**src/rtl/wb_pkg.sv**
```systemverilog
// Shared types and constants for the Wishbone cache-line master.
// Latency: n/a (declarations only).
// Backpressure: n/a (declarations only).
package wb_pkg;

    localparam int WB_LINE_WIDTH     = 128;
    localparam int WB_SEL_WIDTH      = 16;
    localparam int WB_BACKOFF_CYCLES = 2;

    typedef enum logic [1:0] {
        IDLE    = 2'd0,
        REQ     = 2'd1,
        BACKOFF = 2'd2,
        DONE    = 2'd3
    } wb_master_state_t;

endpackage

```
**src/rtl/wb_retry_counter.sv**
```systemverilog
// Saturating retry counter with synchronous clear (clear wins over increment).
// Latency: count updates on the edge after clr/inc.
// Backpressure: none; saturates at all-ones instead of wrapping.
// Ports: clk, rst_n (sync, active-low), clr, inc, count[WIDTH-1:0].
module wb_retry_counter #(
    parameter int WIDTH = 3
) (
    input  logic             clk,
    input  logic             rst_n,
    input  logic             clr,
    input  logic             inc,
    output logic [WIDTH-1:0] count
);

    logic [WIDTH-1:0] count_q, count_d;

    always_comb begin
        count_d = count_q;
        if (clr) begin
            count_d = '0;
        end else if (inc && (count_q != {WIDTH{1'b1}})) begin
            count_d = count_q + 1'b1;
        end
    end

    always_ff @(posedge clk) begin
        if (!rst_n) begin
            count_q <= '0;
        end else begin
            count_q <= count_d;
        end
    end

    assign count = count_q;

endmodule

```
**src/rtl/wishbone_line_master.sv**
```systemverilog
// Cache-line (128-bit) Wishbone master: one single-beat classic cycle per line, RTY -> 2-cycle backoff.
// Latency: request to mem_resp is 4 cycles minimum (IDLE->REQ, REQ, response register stage, DONE).
// Backpressure: mem_read/mem_write held until mem_resp; slave stalls by withholding ACK, retries with RTY.
// Ports: clk, rst_n; mem_read/mem_write/mem_address/mem_wdata in, mem_rdata/mem_resp/mem_error out;
//        Wishbone CYC/STB/WE/ADR/SEL/DAT_M out, DAT_S/ACK/RTY in (already registered by one stage).
// Option: define WB_RETRY_LIMIT_EN to abort with mem_error after MAX_RETRY retries.
module wishbone_line_master
    import wb_pkg::*;
#(
    parameter int MAX_RETRY = 4
) (
    input  logic         clk,
    input  logic         rst_n,
    input  logic         mem_read,
    input  logic         mem_write,
    input  logic [31:0]  mem_address,
    input  logic [127:0] mem_wdata,
    output logic [127:0] mem_rdata,
    output logic         mem_resp,
    output logic         mem_error,
    output logic         CYC,
    output logic         STB,
    output logic         WE,
    output logic [31:0]  ADR,
    output logic [15:0]  SEL,
    output logic [127:0] DAT_M,
    input  logic [127:0] DAT_S,
    input  logic         ACK,
    input  logic         RTY
);

    localparam int RW = $clog2(MAX_RETRY + 1);

    wb_master_state_t           state_q, state_d;
    logic                       cyc_q, cyc_d;
    logic                       stb_q, stb_d;
    logic                       we_q, we_d;
    logic [31:0]                adr_q, adr_d;
    logic [WB_SEL_WIDTH-1:0]    sel_q, sel_d;
    logic [WB_LINE_WIDTH-1:0]   dat_m_q, dat_m_d;
    logic [WB_LINE_WIDTH-1:0]   rdata_q, rdata_d;
    logic                       resp_q, resp_d;
    logic [1:0]                 bo_q, bo_d;
    logic                       rty_clr, rty_inc;
    logic [RW-1:0]              retry_count;
`ifdef WB_RETRY_LIMIT_EN
    logic                       error_q, error_d;
`endif

    // Low nibble of the line address is meaningless for a whole-line transfer.
    logic unused_addr_bits;
    assign unused_addr_bits = ^mem_address[3:0];

    wb_retry_counter #(.WIDTH(RW)) u_retry (
        .clk   (clk),
        .rst_n (rst_n),
        .clr   (rty_clr),
        .inc   (rty_inc),
        .count (retry_count)
    );

    always_comb begin
        state_d = state_q;
        cyc_d   = cyc_q;
        stb_d   = stb_q;
        we_d    = we_q;
        adr_d   = adr_q;
        sel_d   = sel_q;
        dat_m_d = dat_m_q;
        rdata_d = rdata_q;
        resp_d  = 1'b0;
        bo_d    = bo_q;
        rty_clr = 1'b0;
        rty_inc = 1'b0;
`ifdef WB_RETRY_LIMIT_EN
        error_d = 1'b0;
`endif
        case (state_q)
            IDLE: begin
                if (mem_read || mem_write) begin
                    we_d    = mem_write;           // write wins when both are raised
                    adr_d   = {mem_address[31:4], 4'h0};
                    dat_m_d = mem_wdata;
                    cyc_d   = 1'b1;
                    stb_d   = 1'b1;
                    sel_d   = '1;
                    rty_clr = 1'b1;
                    state_d = REQ;
                end
            end
            REQ: begin
                if (ACK) begin
                    cyc_d   = 1'b0;
                    stb_d   = 1'b0;
                    sel_d   = '0;
                    if (!we_q) begin
                        rdata_d = DAT_S;
                    end
                    resp_d  = 1'b1;
                    state_d = DONE;
                end else if (RTY) begin
                    cyc_d   = 1'b0;
                    stb_d   = 1'b0;
                    sel_d   = '0;
                    rty_inc = 1'b1;
                    bo_d    = '0;
                    state_d = BACKOFF;
`ifdef WB_RETRY_LIMIT_EN
                    // This RTY brings the count to MAX_RETRY: give up.
                    if (int'(retry_count) == MAX_RETRY - 1) begin
                        resp_d  = 1'b1;
                        error_d = 1'b1;
                        state_d = DONE;
                    end
`endif
                end
            end
            BACKOFF: begin
                // Two idle cycles let the registered RTY of the last attempt drain.
                if (bo_q == 2'(WB_BACKOFF_CYCLES - 1)) begin
                    cyc_d   = 1'b1;
                    stb_d   = 1'b1;
                    sel_d   = '1;
                    state_d = REQ;
                end else begin
                    bo_d = bo_q + 2'd1;
                end
            end
            DONE: begin
                state_d = IDLE;
            end
            default: state_d = IDLE;
        endcase
    end

    always_ff @(posedge clk) begin
        if (!rst_n) begin
            state_q <= IDLE;
            cyc_q   <= 1'b0;
            stb_q   <= 1'b0;
            we_q    <= 1'b0;
            adr_q   <= '0;
            sel_q   <= '0;
            dat_m_q <= '0;
            rdata_q <= '0;
            resp_q  <= 1'b0;
            bo_q    <= '0;
`ifdef WB_RETRY_LIMIT_EN
            error_q <= 1'b0;
`endif
        end else begin
            state_q <= state_d;
            cyc_q   <= cyc_d;
            stb_q   <= stb_d;
            we_q    <= we_d;
            adr_q   <= adr_d;
            sel_q   <= sel_d;
            dat_m_q <= dat_m_d;
            rdata_q <= rdata_d;
            resp_q  <= resp_d;
            bo_q    <= bo_d;
`ifdef WB_RETRY_LIMIT_EN
            error_q <= error_d;
`endif
        end
    end

`ifdef WB_RETRY_LIMIT_EN
    assign mem_error = error_q;
`else
    logic unused_retry;
    assign unused_retry = ^retry_count;
    assign mem_error    = 1'b0;
`endif

    assign CYC       = cyc_q;
    assign STB       = stb_q;
    assign WE        = we_q;
    assign ADR       = adr_q;
    assign SEL       = sel_q;
    assign DAT_M     = dat_m_q;
    assign mem_rdata = rdata_q;
    assign mem_resp  = resp_q;

endmodule

```
**config.mk**
```make
export PLATFORM = ihp-sg13g2
export DESIGN_NAME = wishbone_line_master
export DESIGN_NICKNAME = d
export VERILOG_FILES = /design/src/rtl/wb_pkg.sv /design/src/rtl/wb_retry_counter.sv /design/src/rtl/wishbone_line_master.sv
export SDC_FILE = /design/constraint.sdc
export NUM_CORES = 1
export LEC_CHECK = 0
export ABC_CLOCK_PERIOD_IN_PS = 1700
export BUFFER_PORTS_ARGS = -buffer_cell sg13g2_buf_1
export CAP_MARGIN = 20
export CORE_ASPECT_RATIO = 2
export CORE_UTILIZATION = 25
export DETAILED_ROUTE_END_ITERATION = 8
export HOLD_SLACK_MARGIN = 0.02
export PLACE_DENSITY = 0.48
export SLEW_MARGIN = 20
export SYNTH_ARGS = -nofsm -noshare
export SYNTH_HDL_FRONTEND = slang
export SYNTH_HIERARCHICAL = 1
export SYNTH_SLANG_ARGS = --single-unit
```
**constraint.sdc**
```tcl
create_clock -name clk -period 1.7 [get_ports clk]
set_input_delay 0.51 -clock clk [delete_from_list [all_inputs] [get_ports clk]]
set_output_delay 0.51 -clock clk [all_outputs]
set_load 0.005 [all_outputs]
```
==> impl_table.tex, run 1 <==
\begin{tabular}{lr}
\hline
Metric & Value \\
\hline
\multicolumn{2}{l}{\textbf{Clock network}} \\
\quad TritonCTS clock tree & built \\
\quad Number of hold-repair buffers added at the cts stage & 0 \\
\quad Post-CTS repair timing setup buffer count & 0 \\
\quad H-Tree Level Count & 3 \\
\quad Clk Latency, worst-skew pair & 0.28 ns \\
\quad Maximum buffer depth of the clock tree & 3 \\
\quad Sink count of the clock tree & just under 300 \\
\quad Number of instances resized during post-cts repair & 0 \\
\quad Number of buffers inserted during clock tree synthesis & 46 \\
\quad Root Buffer Master & sg13g2\_buf\_16 \\
\quad Clock transition at path regs & 0.02 ns \\
\multicolumn{2}{l}{\textbf{Status}} \\
\quad Result of the run & complete, no violations \\
\multicolumn{2}{l}{\textbf{Timing}} \\
\quad Actual transition at the worst max-transition pin & 0.2713 ns \\
\quad Max-fanout violation count & 0 \\
\quad Crit share post-route & between 80\% and 90\% \\
\quad Final worst path period need & 1.449 ns \\
\quad Finish-stage setup viols & 0 \\
\quad Worst setup skew after layout & just over 0.004 ns \\
\quad Total negative slack & 0 ns \\
\quad Worst slew margin relative to its limit & 89.18\% \\
\quad RSZ-0062 raised after global routing & no \\
\quad Highest Clock Rate & about 0.69 GHz \\
\quad Final Max Tran Viols & 0 \\
\quad Worst Slack Setup Final & roughly 0.25 ns \\
\quad Number of hold violations in the final report & 0 \\
\quad Worst Hold Slack & about 0.30 ns \\
\multicolumn{2}{l}{\textbf{Drt}} \\
\quad Drt first pass iters & 4 \\
\quad Via count & $\sim$11k \\
\quad Routed WL per cell & between 20 and 30 um \\
\quad Detailed-route DRC error count & 0 \\
\quad Final antenna-violating net count & 0 \\
\quad Initial drt markers & 366 \\
\quad Wire length after detailed routing & 65030 um \\
\quad Vias/cell & approximately 4.9 \\
\multicolumn{2}{l}{\textbf{Synth}} \\
\quad Synth cell types & 26 \\
\quad Post-Synthesis Cells & approximately 1.3k \\
\quad Average instance area after synthesis & $\sim$19 um\^{}2 \\
\quad Biggest area consumer among synthesized cells & sg13g2\_dfrbpq\_1 \\
\quad FF+latch count, synth & 291 \\
\quad Sequential-to-total area share from yosys stat & between 50\% and 60\% \\
\quad YS warnings & 3 \\
\quad Synth Flop Type & sg13g2\_dfrbpq\_1 \\
\quad Cell with the most instances after synthesis & sg13g2\_dfrbpq\_1 \\
\quad Post-synthesis instance area & approximately 25000 um\^{}2 \\
\quad Cell types occupying the most area after synthesis & sg13g2\_dfrbpq\_1, sg13g2\_nand2b\_1, sg13g2\_a21oi\_1 \\
\quad Leading post-synthesis cells by instance count & sg13g2\_dfrbpq\_1, sg13g2\_nand2b\_1, sg13g2\_nand2\_1, sg13g2\_a21oi\_1, sg13g2\_a21oi\_2 \\
\quad Share of the synthesized area in the top cell type & a little under three fifths \\
\multicolumn{2}{l}{\textbf{Pwr}} \\
\quad Static leakage & approximately 4200 nW \\
\quad Worst ir drop on vdd & just under 7000 uV \\
\quad Total power divided by cell area & about 560 nW/um\^{}2 \\
\multicolumn{2}{l}{\textbf{Cells and area}} \\
\quad Post-synthesis to final-layout area growth & 33.11\% \\
\quad Post-layout net count & around 2.6k \\
\quad Number of fillers in the final layout & 6547 \\
\quad Number of antenna cells inserted & 0 \\
\quad Finished Layout Cells & between 2k and 2.5k \\
\quad Fraction of layout instances using a drive strength above 1 & between 10\% and 20\% \\
\multicolumn{2}{l}{\textbf{Place}} \\
\quad Post-place setup slack & -0.1078 ns \\
\quad Half-perimeter wire length after placement & 54780 um \\
\quad Port bufs & about 590 \\
\quad Number of placed instances with taps included & between 2k and 2.5k \\
\quad GP Congestion & about 0.59 \\
\multicolumn{2}{l}{\textbf{Worst setup path}} \\
\quad Worst Setup Start Kind & input port \\
\quad Worst-path cell chain & buf\_1 -> nor2b\_1 -> and2\_1 -> buf\_8 -> buf\_8 -> buf\_8 -> buf\_2 -> buf\_1 -> nand2b\_1 -> a21oi\_1 \\
\quad Peak per-stage delay on the critical path & 0.17 ns \\
\quad Buffer and inverter count on the worst path & 6 \\
\quad Critical path's slowest cell & sg13g2\_and2\_1 \\
\quad Endpoint type of the worst setup path & flip-flop \\
\quad Cell mode on critical path & sg13g2\_buf\_8 \\
\quad Worst Path Arrival & about 1.6 ns \\
\quad Critical Setup Path Class & in -> reg \\
\quad Kind of cell adding the most delay to the critical path & buffers and inverters \\
\quad Required time of the critical path & approximately 1.9 ns \\
\quad Largest fanout on the critical path & 8 \\
\multicolumn{2}{l}{\textbf{Die}} \\
\quad Total I/O pin count & approximately 600 \\
\quad Height of the die & 480.8 um \\
\quad Die footprint & around 120000 um\^{}2 \\
\quad Initial core utilization & between 20\% and 30\% \\
\quad Number of cell rows & between 100 and 150 \\
\quad Die width & 257.9 um \\
\quad Count of inserted tapcells & 0 \\
\quad Placeable core region & about 100000 um\^{}2 \\
\multicolumn{2}{l}{\textbf{Global routing}} \\
\quad Largest net degree at the start of global routing & 9 \\
\quad Overall Global Routing Usage & about 6.7\% \\
\quad Total congestion overflow & 0 \\
\quad Vias in the first global route & roughly 12k \\
\quad Antenna violations before repair & 0 \\
\quad Global-route wire length before repair & between 90000 and 100000 um \\
\multicolumn{2}{l}{\textbf{Min path}} \\
\quad Classification of the worst-slack hold path & reg -> reg \\
\multicolumn{2}{l}{\textbf{Job}} \\
\quad Max-Cap Viols & 0 \\
\hline
\end{tabular}
==> power by group <==
part | switching [mW] | internal, mW
Combinational | 1.05 | 1.02
Sequential | 0.177 | 9.95
Clock | 2.17 | 4.28
==> routing by layer <==
| metal | track usage, % | wire length, um | vias up |
|---|---|---|---|
| Metal5 | 0 | 0 | - |
| Metal4 | 0 | 382 | 0 |
| Metal3 | 10.92 | 29840 | 53 |
| Metal2 | 16.37 | 34820 | 4972 |
| Metal1 | - | - | 6100 |
==> final timing paths <==
kind	startpoint	end	slack (ns)	depth (start not counted)
setup reg to reg	state_q[1]	ADR[5]	0.27	8
hold / removal	ADR[23]	ADR[23]	0.30	2
setup / recovery	ACK	mem_rdata[97]	0.25	10
hold reg to reg	ADR[23]	ADR[23]	0.30	2
==> state kept, by name (all words and copies together), names as in the netlist <==
signal,count
mem_rdata,128
state_q,2
mem_resp,1
DAT_M,128
SEL,1
WE,1
bo_q,2
ADR,28
==> area by class of cell <==
cell class	instances	area [um^2]	share of cell area, %
tie	296	2148	6.496
sequential	291	14260	43.11
inverter	1	5.443	0.01646
clock buffer	50	2268	6.858
multi-input combinational	881	8334	25.20
timing repair buffer	774	6058	18.32
==> cells in the final DEF, fill, tap and decap left out, types with 4 or more instances in the layout <==
cell,n
sg13g2_nor2_1,5
sg13g2_nand2_2,80
sg13g2_buf_1,715
sg13g2_nand2_1,206
sg13g2_buf_16,51
sg13g2_buf_4,4
sg13g2_a21oi_2,100
sg13g2_dfrbpq_1,291
sg13g2_a21oi_1,186
sg13g2_tielo,5
sg13g2_nand2b_1,286
sg13g2_buf_2,35
sg13g2_buf_8,19
sg13g2_nor2b_1,4
sg13g2_tiehi,291
==> kinds of logic after synthesis <==
kind of cell	after synthesis	synth area share [%]
simple gates	591	20.71
flops	291	57.38
compound gates	290	12.83
buf+inv	119	9.013
other cells	2	0.05843
==> tightest hold or removal path, delay by kind of cell (launching register included) <==
kind            cells  cell delay, ns
flops               1            0.17
compound gates      1            0.05
simple gates        1            0.04
==> stage by stage <==
stage	cell area, um^2	util (%)	power [mW]
3_5_place_dp	30800	31.34	12.29
5_1_grt	33070	33.65	19.30
4_1_cts	33070	33.65	18.81
3_3_place_gp	30770	31.31	12.27
2_1_floorplan	26980	-	11.69
6_report	33070	33.65	18.64
(Power assumes the default switching activity.)
==> inputs of run 2 (changes only) <==
- ABC_CLOCK_PERIOD_IN_PS: 1700 -> 1200
- PLACE_DENSITY: 0.48 -> 0.5
- clock period: 1.7 -> 1.2 ns (I/O delays scaled with it)
==> run 2 against run 1 <==
Compared with the run above:
- clock power increased by 42%
- sequential power increased by 42%
- first-iteration DRC count increased by 12%
- critical endpoint is now SEL[14]
- sequential share of layout area decreased by 2.3 points
- clock skew increased by 0.00060 ns
- largest cell class unchanged
- utilization increased by 1.9 points
- hold slack got worse by 0.050 ns
- critical path depth increased by 1
- count of clock-buffer cells in the layout unchanged
- via count increased by 1.6%
- critical path type is now reg -> reg
==> impl_table.tex, run 2 (same netlist as run 1, synthesis figures left out) <==
\begin{tabular}{lr}
\hline
Metric & Value \\
\hline
\multicolumn{2}{l}{\textbf{Clock network}} \\
\quad TritonCTS clock tree & built \\
\quad Number of buffers inserted during clock tree synthesis & 46 (unchanged) \\
\quad Maximum buffer depth of the clock tree & 3 (unchanged) \\
\quad Sink count of the clock tree & 291 (unchanged) \\
\quad Clock transition at path regs & 0.03 ns (about the same) \\
\quad Root Buffer Master & sg13g2\_buf\_16 \\
\quad Clk Latency, worst-skew pair & 0.27 ns (about the same) \\
\quad Number of hold-repair buffers added at the cts stage & 0 (unchanged) \\
\quad H-Tree Level Count & 3 (unchanged) \\
\multicolumn{2}{l}{\textbf{Timing}} \\
\quad Worst Slack Setup Final & 0.007778 ns (-0.2434 ns) \\
\quad Crit share post-route & between 90\% and 100\% \\
\quad Worst slew margin relative to its limit & 93.10\% (+3.9 points) \\
\quad Finish-stage setup viols & 0 (unchanged) \\
\quad RSZ-0062 raised after global routing & yes \\
\quad Worst setup skew after layout & 0.004659 ns (+0.0006037 ns) \\
\quad Highest Clock Rate & $\sim$0.84 GHz \\
\quad Final worst path period need & between 1 and 1.5 ns \\
\quad Final Max Tran Viols & 0 (unchanged) \\
\quad Actual transition at the worst max-transition pin & 0.1729 ns (-0.09842 ns) \\
\quad Number of hold violations in the final report & 0 (unchanged) \\
\quad Max-fanout violation count & 0 (unchanged) \\
\multicolumn{2}{l}{\textbf{Place}} \\
\quad GP Congestion & 0.5866 (unchanged) \\
\quad Post-place setup slack & -0.3101 ns (-0.2022 ns) \\
\quad Half-perimeter wire length after placement & 56140 um (+2.5\%) \\
\quad Placement-stage cell area & 31850 um\^{}2 (+3.4\%) \\
\quad Port bufs & 593 (unchanged) \\
\quad Number of placed instances with taps included & 2249 (+0.27\%) \\
\multicolumn{2}{l}{\textbf{Worst setup path}} \\
\quad Buffer and inverter count on the worst path & 7 (+1) \\
\quad Worst Path Arrival & 1.35 ns (-0.25 ns) \\
\quad Cell mode on critical path & sg13g2\_buf\_1 \\
\quad Critical path's slowest cell & sg13g2\_dfrbpq\_2 \\
\quad Peak per-stage delay on the critical path & 0.19 ns (+0.02 ns) \\
\quad Worst Setup Start Kind & flip-flop \\
\quad Endpoint type of the worst setup path & flip-flop \\
\quad Kind of cell adding the most delay to the critical path & buffers and inverters \\
\quad Worst-path cell chain & nor2b\_2 -> buf\_1 -> buf\_1 -> buf\_1 -> buf\_1 -> buf\_1 -> buf\_1 -> buf\_2 -> o21ai\_1 -> a221oi\_1 -> nor2\_1 \\
\quad Required time of the critical path & 1.36 ns (-0.49 ns) \\
\quad Largest fanout on the critical path & 3 (-5) \\
\quad Critical Setup Path Class & reg -> reg \\
\quad Worst-case register-to-register setup slack & 0.008 ns (-0.26 ns) \\
\multicolumn{2}{l}{\textbf{Cells and area}} \\
\quad Number of antenna cells inserted & 0 (unchanged) \\
\quad Commonest cells after routing, fill and taps aside & sg13g2\_buf\_1, sg13g2\_tiehi, sg13g2\_dfrbpq\_1 \\
\quad Final standard cell utilization of the core & 35.59\% (+1.9 points) \\
\quad Final design instance area without fill & 34990 um\^{}2 (+5.8\%) \\
\quad Most frequent standard cell in the layout excluding fill and tap cells & sg13g2\_buf\_1 \\
\quad Finished Layout Cells & 2319 (+1.1\%) \\
\quad Area of the multi-input gates & 8433 um\^{}2 (+1.2\%) \\
\quad Storage cell area & 14260 um\^{}2 (about the same) \\
\quad Post-layout net count & 2611 (+1.0\%) \\
\quad Post-synthesis to final-layout area growth & 40.83\% \\
\quad Fraction of layout instances using a drive strength above 1 & 17.16\% (+4.4 points) \\
\quad Number of fillers in the final layout & 6359 (-2.9\%) \\
\multicolumn{2}{l}{\textbf{Pwr}} \\
\quad Total power divided by cell area & 775.3 nW/um\^{}2 (+38\%) \\
\quad Worst ir drop on vdd & 15100 uV (+120\%) \\
\quad Power consumption & 27.12 mW (+46\%) \\
\quad Static leakage & 4167 nW (-1.0\%) \\
\multicolumn{2}{l}{\textbf{Drt}} \\
\quad Initial drt markers & 410 (+12\%) \\
\quad Detailed-route DRC error count & 0 (unchanged) \\
\quad Routed WL per cell & 28.93 um (+2.0\%) \\
\quad Drt first pass iters & 4 (unchanged) \\
\quad Final antenna-violating net count & 0 (unchanged) \\
\quad Vias/cell & 4.876 (+0.50\%) \\
\quad Via count & 11.31k (+1.6\%) \\
\quad Wire length after detailed routing & 67080 um (+3.1\%) \\
\multicolumn{2}{l}{\textbf{Min path}} \\
\quad Classification of the worst-slack hold path & in -> reg \\
\multicolumn{2}{l}{\textbf{Die}} \\
\quad Die footprint & 124000 um\^{}2 (unchanged) \\
\quad Placeable core region & 98290 um\^{}2 (unchanged) \\
\quad Count of inserted tapcells & 0 (unchanged) \\
\quad Die width & 257.9 um (unchanged) \\
\quad Initial core utilization & 25.28\% (unchanged) \\
\quad Number of cell rows & 117 (unchanged) \\
\quad Height of the die & 480.8 um (unchanged) \\
\quad Total I/O pin count & 603 (unchanged) \\
\multicolumn{2}{l}{\textbf{Global routing}} \\
\quad Global-route wire length before repair & 95670 um (+2.1\%) \\
\quad Vias in the first global route & 12.15k (-0.62\%) \\
\quad Overall Global Routing Usage & 6.878\% (+0.16 points) \\
\quad Antenna violations before repair & 0 (unchanged) \\
\quad Total congestion overflow & 0 (unchanged) \\
\quad Largest net degree at the start of global routing & 9 (unchanged) \\
\multicolumn{2}{l}{\textbf{Status}} \\
\quad Result of the run & complete, no violations \\
\multicolumn{2}{l}{\textbf{Job}} \\
\quad Max-Cap Viols & 0 (unchanged) \\
\hline
\end{tabular}
-- run 2: cell types whose count changed in the layout (fill, tap and decap cells not counted), sizes merged --
cell / previous run / this run
buf: 824 / 850
-- run 2: cell type report --
class	count	area share, %
Clock buffer	50	6.483
Timing Repair Buffer	800	22.49
Sequential cell	291	40.76
Multi-Input combinational cell	881	24.11
Tie cell	296	6.140
Inverter	1	0.01556
-- run 2: metrics by stage --
| step | hold slack [ns] | TNS [ns] |
|---|---|---|
| 4_1_cts | 0.1486 | -0.007055 |
| 6_report | 0.2482 | 0 |
| 2_1_floorplan | 0.2636 | 0 |
| 3_5_place_dp | 0.2888 | -19.51 |
| 5_1_grt | 0.1609 | -5.136 |
| 3_3_place_gp | 0.2796 | -13.05 |
-- run 2: worst min-delay path, stage by stage --
cell	delay [ns]
sg13g2_buf_1	0.05
sg13g2_nand2_1	0.03
sg13g2_a21oi_1	0.05
-- run 2: power breakdown --
| group | switching, mW | total [mW] | internal (mW) |
|---|---|---|---|
| Sequential | 0.250 | 14.3 | 14.1 |
| Clock | 3.11 | 9.17 | 6.06 |
| Combinational | 1.60 | 3.61 | 2.01 |
| Total | 4.95 | 27.1 | 22.2 |
-- run 2: path summary, 6_finish.rpt --
check	cells after the start	endpoint	from
worst max-delay path	11	SEL[14]	state_q[0]
worst min-delay path	3	DAT_M[38]	mem_wdata[38]
worst max register to register	11	SEL[14]	state_q[0]
worst min register to register	2	mem_rdata[101]	mem_rdata[101]
-- run 2: routing by layer --
metal	GRT usage, %	vias to the layer above	wire, um
Metal1	-	6157	-
Metal3	10.62	114	29340
Metal4	0.04785	4	1126
Metal2	17.42	5032	36610
Metal5	0	-	8
-- run 2: timing repair --
action                     in CTS  in global routing
setup endpoints to repair      51                124
gates resized for setup        12                 63
pin swaps                       2                 28
setup buffers                  11                 10
==> inputs of run 3 (changes only) <==
- CORE_UTILIZATION: 25 -> 45
- PLACE_DENSITY: 0.5 -> 0.8
==> run 3 against run 2 <==
Compared with the run above:
- maximum frequency grew 7.3%
- register-to-register slack improved by 0.08 ns
- power decreased by 2.2%
- largest cell class unchanged
- highest routed layer is now Metal4
- critical endpoint is now mem_rdata[113]
- non-clock buffer count shrank 20
- first-iteration DRC count up 17%
==> impl_table.tex, run 3 (same netlist as run 1, synthesis figures left out) <==
\begin{tabular}{lr}
\hline
Metric & Value \\
\hline
\multicolumn{2}{l}{\textbf{Drt}} \\
\quad Vias/cell & 5.030 (+3.2\%) \\
\quad Final antenna-violating net count & 0 (unchanged) \\
\quad Initial drt markers & 478 (+17\%) \\
\quad Sum of routed wire segments on Metal2 & 31600 um (-14\%) \\
\quad Detailed-route DRC error count & 0 (unchanged) \\
\quad Routed WL per cell & 26.28 um (-9.1\%) \\
\quad Metal4 layer wire length in the routed design & 1322 um (+17\%) \\
\quad Wire length after detailed routing & 60420 um (-9.9\%) \\
\quad Drt first pass iters & 5 (+1) \\
\quad Via count & 11.56k (+2.3\%) \\
\quad Routed Metal3 length & 27500 um (-6.3\%) \\
\multicolumn{2}{l}{\textbf{Worst setup path}} \\
\quad Worst-path cell chain & nor2b\_2 -> and2\_2 -> buf\_8 -> buf\_8 -> buf\_8 -> buf\_4 -> nand2b\_1 -> a21oi\_2 \\
\quad Critical path's slowest cell & sg13g2\_dfrbpq\_2 \\
\quad Peak per-stage delay on the critical path & 0.21 ns (+0.02 ns) \\
\quad Required time of the critical path & 1.34 ns (-0.02 ns) \\
\quad Cell mode on critical path & sg13g2\_buf\_8 \\
\quad Worst-case register-to-register setup slack & 0.09 ns (+0.08 ns) \\
\quad Reg2Reg Launch Point & state\_q[0] \\
\quad Worst-case reg-to-reg path depth & 8 (-3) \\
\quad Endpoint type of the worst setup path & flip-flop \\
\quad Worst Setup Start Kind & flip-flop \\
\quad Worst Path Arrival & 1.26 ns (-0.09 ns) \\
\quad Largest fanout on the critical path & 8 (+5) \\
\quad Critical Setup Path Class & reg -> reg \\
\quad Crit Reg-Reg Endpoint & mem\_rdata[113] \\
\multicolumn{2}{l}{\textbf{Timing}} \\
\quad Number of hold violations in the final report & 0 (unchanged) \\
\quad Final Max Tran Viols & 0 (unchanged) \\
\quad Highest Clock Rate & 0.9003 GHz (+7.3\%) \\
\quad Actual transition at the worst max-transition pin & 0.1748 ns (+0.001915 ns) \\
\quad Worst setup skew after layout & 0.003768 ns (-0.0008918 ns) \\
\quad Worst slew margin relative to its limit & 93.03\% (about the same) \\
\quad Worst Hold Slack & 0.2587 ns (+0.01050 ns) \\
\quad Final worst path period need & 1.111 ns (-0.08146 ns) \\
\quad Total negative slack & 0 ns (unchanged) \\
\quad Crit share post-route & 92.56\% (-6.8 points) \\
\quad Max-fanout violation count & 0 (unchanged) \\
\quad RSZ-0062 raised after global routing & no \\
\quad Finish-stage setup viols & 0 (unchanged) \\
\multicolumn{2}{l}{\textbf{Cells and area}} \\
\quad Finished Layout Cells & 2299 (-0.86\%) \\
\quad Number of antenna cells inserted & 0 (unchanged) \\
\quad Final standard cell utilization of the core & 61.90\% (+26 points) \\
\quad Commonest cells after routing, fill and taps aside & sg13g2\_buf\_1, sg13g2\_tiehi, sg13g2\_dfrbpq\_1 \\
\quad Post-layout net count & 2591 (-0.77\%) \\
\quad Fraction of layout instances using a drive strength above 1 & 15.18\% (-2.0 points) \\
\quad Post-synthesis to final-layout area growth & 35.69\% \\
\quad Most frequent standard cell in the layout excluding fill and tap cells & sg13g2\_buf\_1 \\
\multicolumn{2}{l}{\textbf{Die}} \\
\quad Initial core utilization & 45.62\% (+20 points) \\
\quad Count of inserted tapcells & 0 (unchanged) \\
\quad Die width & 201.1 um (-22\%) \\
\quad Total I/O pin count & 603 (unchanged) \\
\quad Height of the die & 367.3 um (-24\%) \\
\quad Number of cell rows & 87 (-26\%) \\
\quad Die footprint & 73870 um\^{}2 (-40\%) \\
\quad Placeable core region & 54460 um\^{}2 (-45\%) \\
\multicolumn{2}{l}{\textbf{Global routing}} \\
\quad Vias in the first global route & 12.00k (-1.2\%) \\
\quad Total congestion overflow & 0 (unchanged) \\
\quad Global-route wire length before repair & 88810 um (-7.2\%) \\
\quad Overall Global Routing Usage & 10.48\% (+3.6 points) \\
\quad Antenna violations before repair & 0 (unchanged) \\
\quad Largest net degree at the start of global routing & 9 (unchanged) \\
\multicolumn{2}{l}{\textbf{Clock network}} \\
\quad TritonCTS clock tree & built \\
\quad Clock transition at path regs & 0.02 ns (about the same) \\
\quad Sink count of the clock tree & 291 (unchanged) \\
\quad Number of hold-repair buffers added at the cts stage & 0 (unchanged) \\
\quad Number of buffers inserted during clock tree synthesis & 46 (unchanged) \\
\quad Maximum buffer depth of the clock tree & 3 (unchanged) \\
\quad Root Buffer Master & sg13g2\_buf\_16 \\
\quad H-Tree Level Count & 3 (unchanged) \\
\quad Clk Latency, worst-skew pair & 0.26 ns (about the same) \\
\multicolumn{2}{l}{\textbf{Job}} \\
\quad Max-Cap Viols & 0 (unchanged) \\
\multicolumn{2}{l}{\textbf{Min path}} \\
\quad Depth of the worst hold-timing path & 3 (unchanged) \\
\quad Launch instance of the worst min-delay path & mem\_wdata[54] \\
\quad Hold endpoint & DAT\_M[54] \\
\quad Classification of the worst-slack hold path & in -> reg \\
\multicolumn{2}{l}{\textbf{Place}} \\
\quad Number of placed instances with taps included & 2247 (-0.089\%) \\
\quad Port bufs & 593 (unchanged) \\
\quad GP Congestion & 0.6213 (+5.9\%) \\
\quad Half-perimeter wire length after placement & 50240 um (-11\%) \\
\multicolumn{2}{l}{\textbf{Pwr}} \\
\quad Worst ir drop on vdd & 22810 uV (+51\%) \\
\quad Static leakage & 1520 nW (-64\%) \\
\quad Total power divided by cell area & 786.5 nW/um\^{}2 (+1.4\%) \\
\multicolumn{2}{l}{\textbf{Status}} \\
\quad Result of the run & complete, no violations \\
\hline
\end{tabular}
==> run 3: final cells by class <==
type	instances	area, um^2
Clock buffer	50	2268
Fill cell	2753	20750
Inverter	1	5.443
Multi-Input combinational cell	881	8339
Sequential cell	291	14260
Tie cell	296	2148
Timing Repair Buffer	780	6688
==> run 3: through the flow <==
stage | total power, mW | area [um^2] | setup WS [ns]
finish | 26.51 | 33710 | 0.08923
global route | 27.30 | 33710 | 0.006032
CTS | 26.58 | 33650 | 0.002825
detailed placement | 17.54 | 31350 | -0.2647
global placement | 17.43 | 31310 | -0.09037
floorplan | 16.56 | 26980 | 0.1344
==> run 3: power breakdown <==
part           switching, mW  total (mW)  internal [mW]
logic                   1.52        3.17           1.65
clock network           2.94        9.00           6.06
registers              0.250        14.3           14.1
==> run 3: worst max path at each step <==
stage                                 to  startpoint
after floorplan           mem_rdata[107]         ACK
after global placement     mem_rdata[23]         ACK
after detailed placement   mem_rdata[96]         ACK
after CTS                         SEL[4]     SEL[14]
after global routing             ADR[29]  state_q[0]
final                     mem_rdata[113]  state_q[0]
==> run 3: per-layer routing <==
| layer | GRT usage (%) | up-vias | share of wire (%) |
|---|---|---|---|
| Metal1 | - | 6120 | - |
| Metal2 | 25.98 | 5258 | 52 |
| Metal3 | 16.59 | 186 | 46 |
| Metal4 | 0.05780 | 0 | 2.2 |
| Metal5 | 0 | - | 0 |
==> run 3: what timing repair did <==
action,in CTS,in global routing
pin swaps,0,1
gates resized for setup,9,12
endpoints found under the setup margin,42,50
setup buffers,1,1
==> run 3: worst max-delay path: cells and delay by family, from the launching register on <==
family,cells,cell delay [ns]
AO/OA/AOI/OAI,1,0.06
buffers and inverters,4,0.37
flip-flops,1,0.21
AND/OR/NAND/NOR,3,0.36
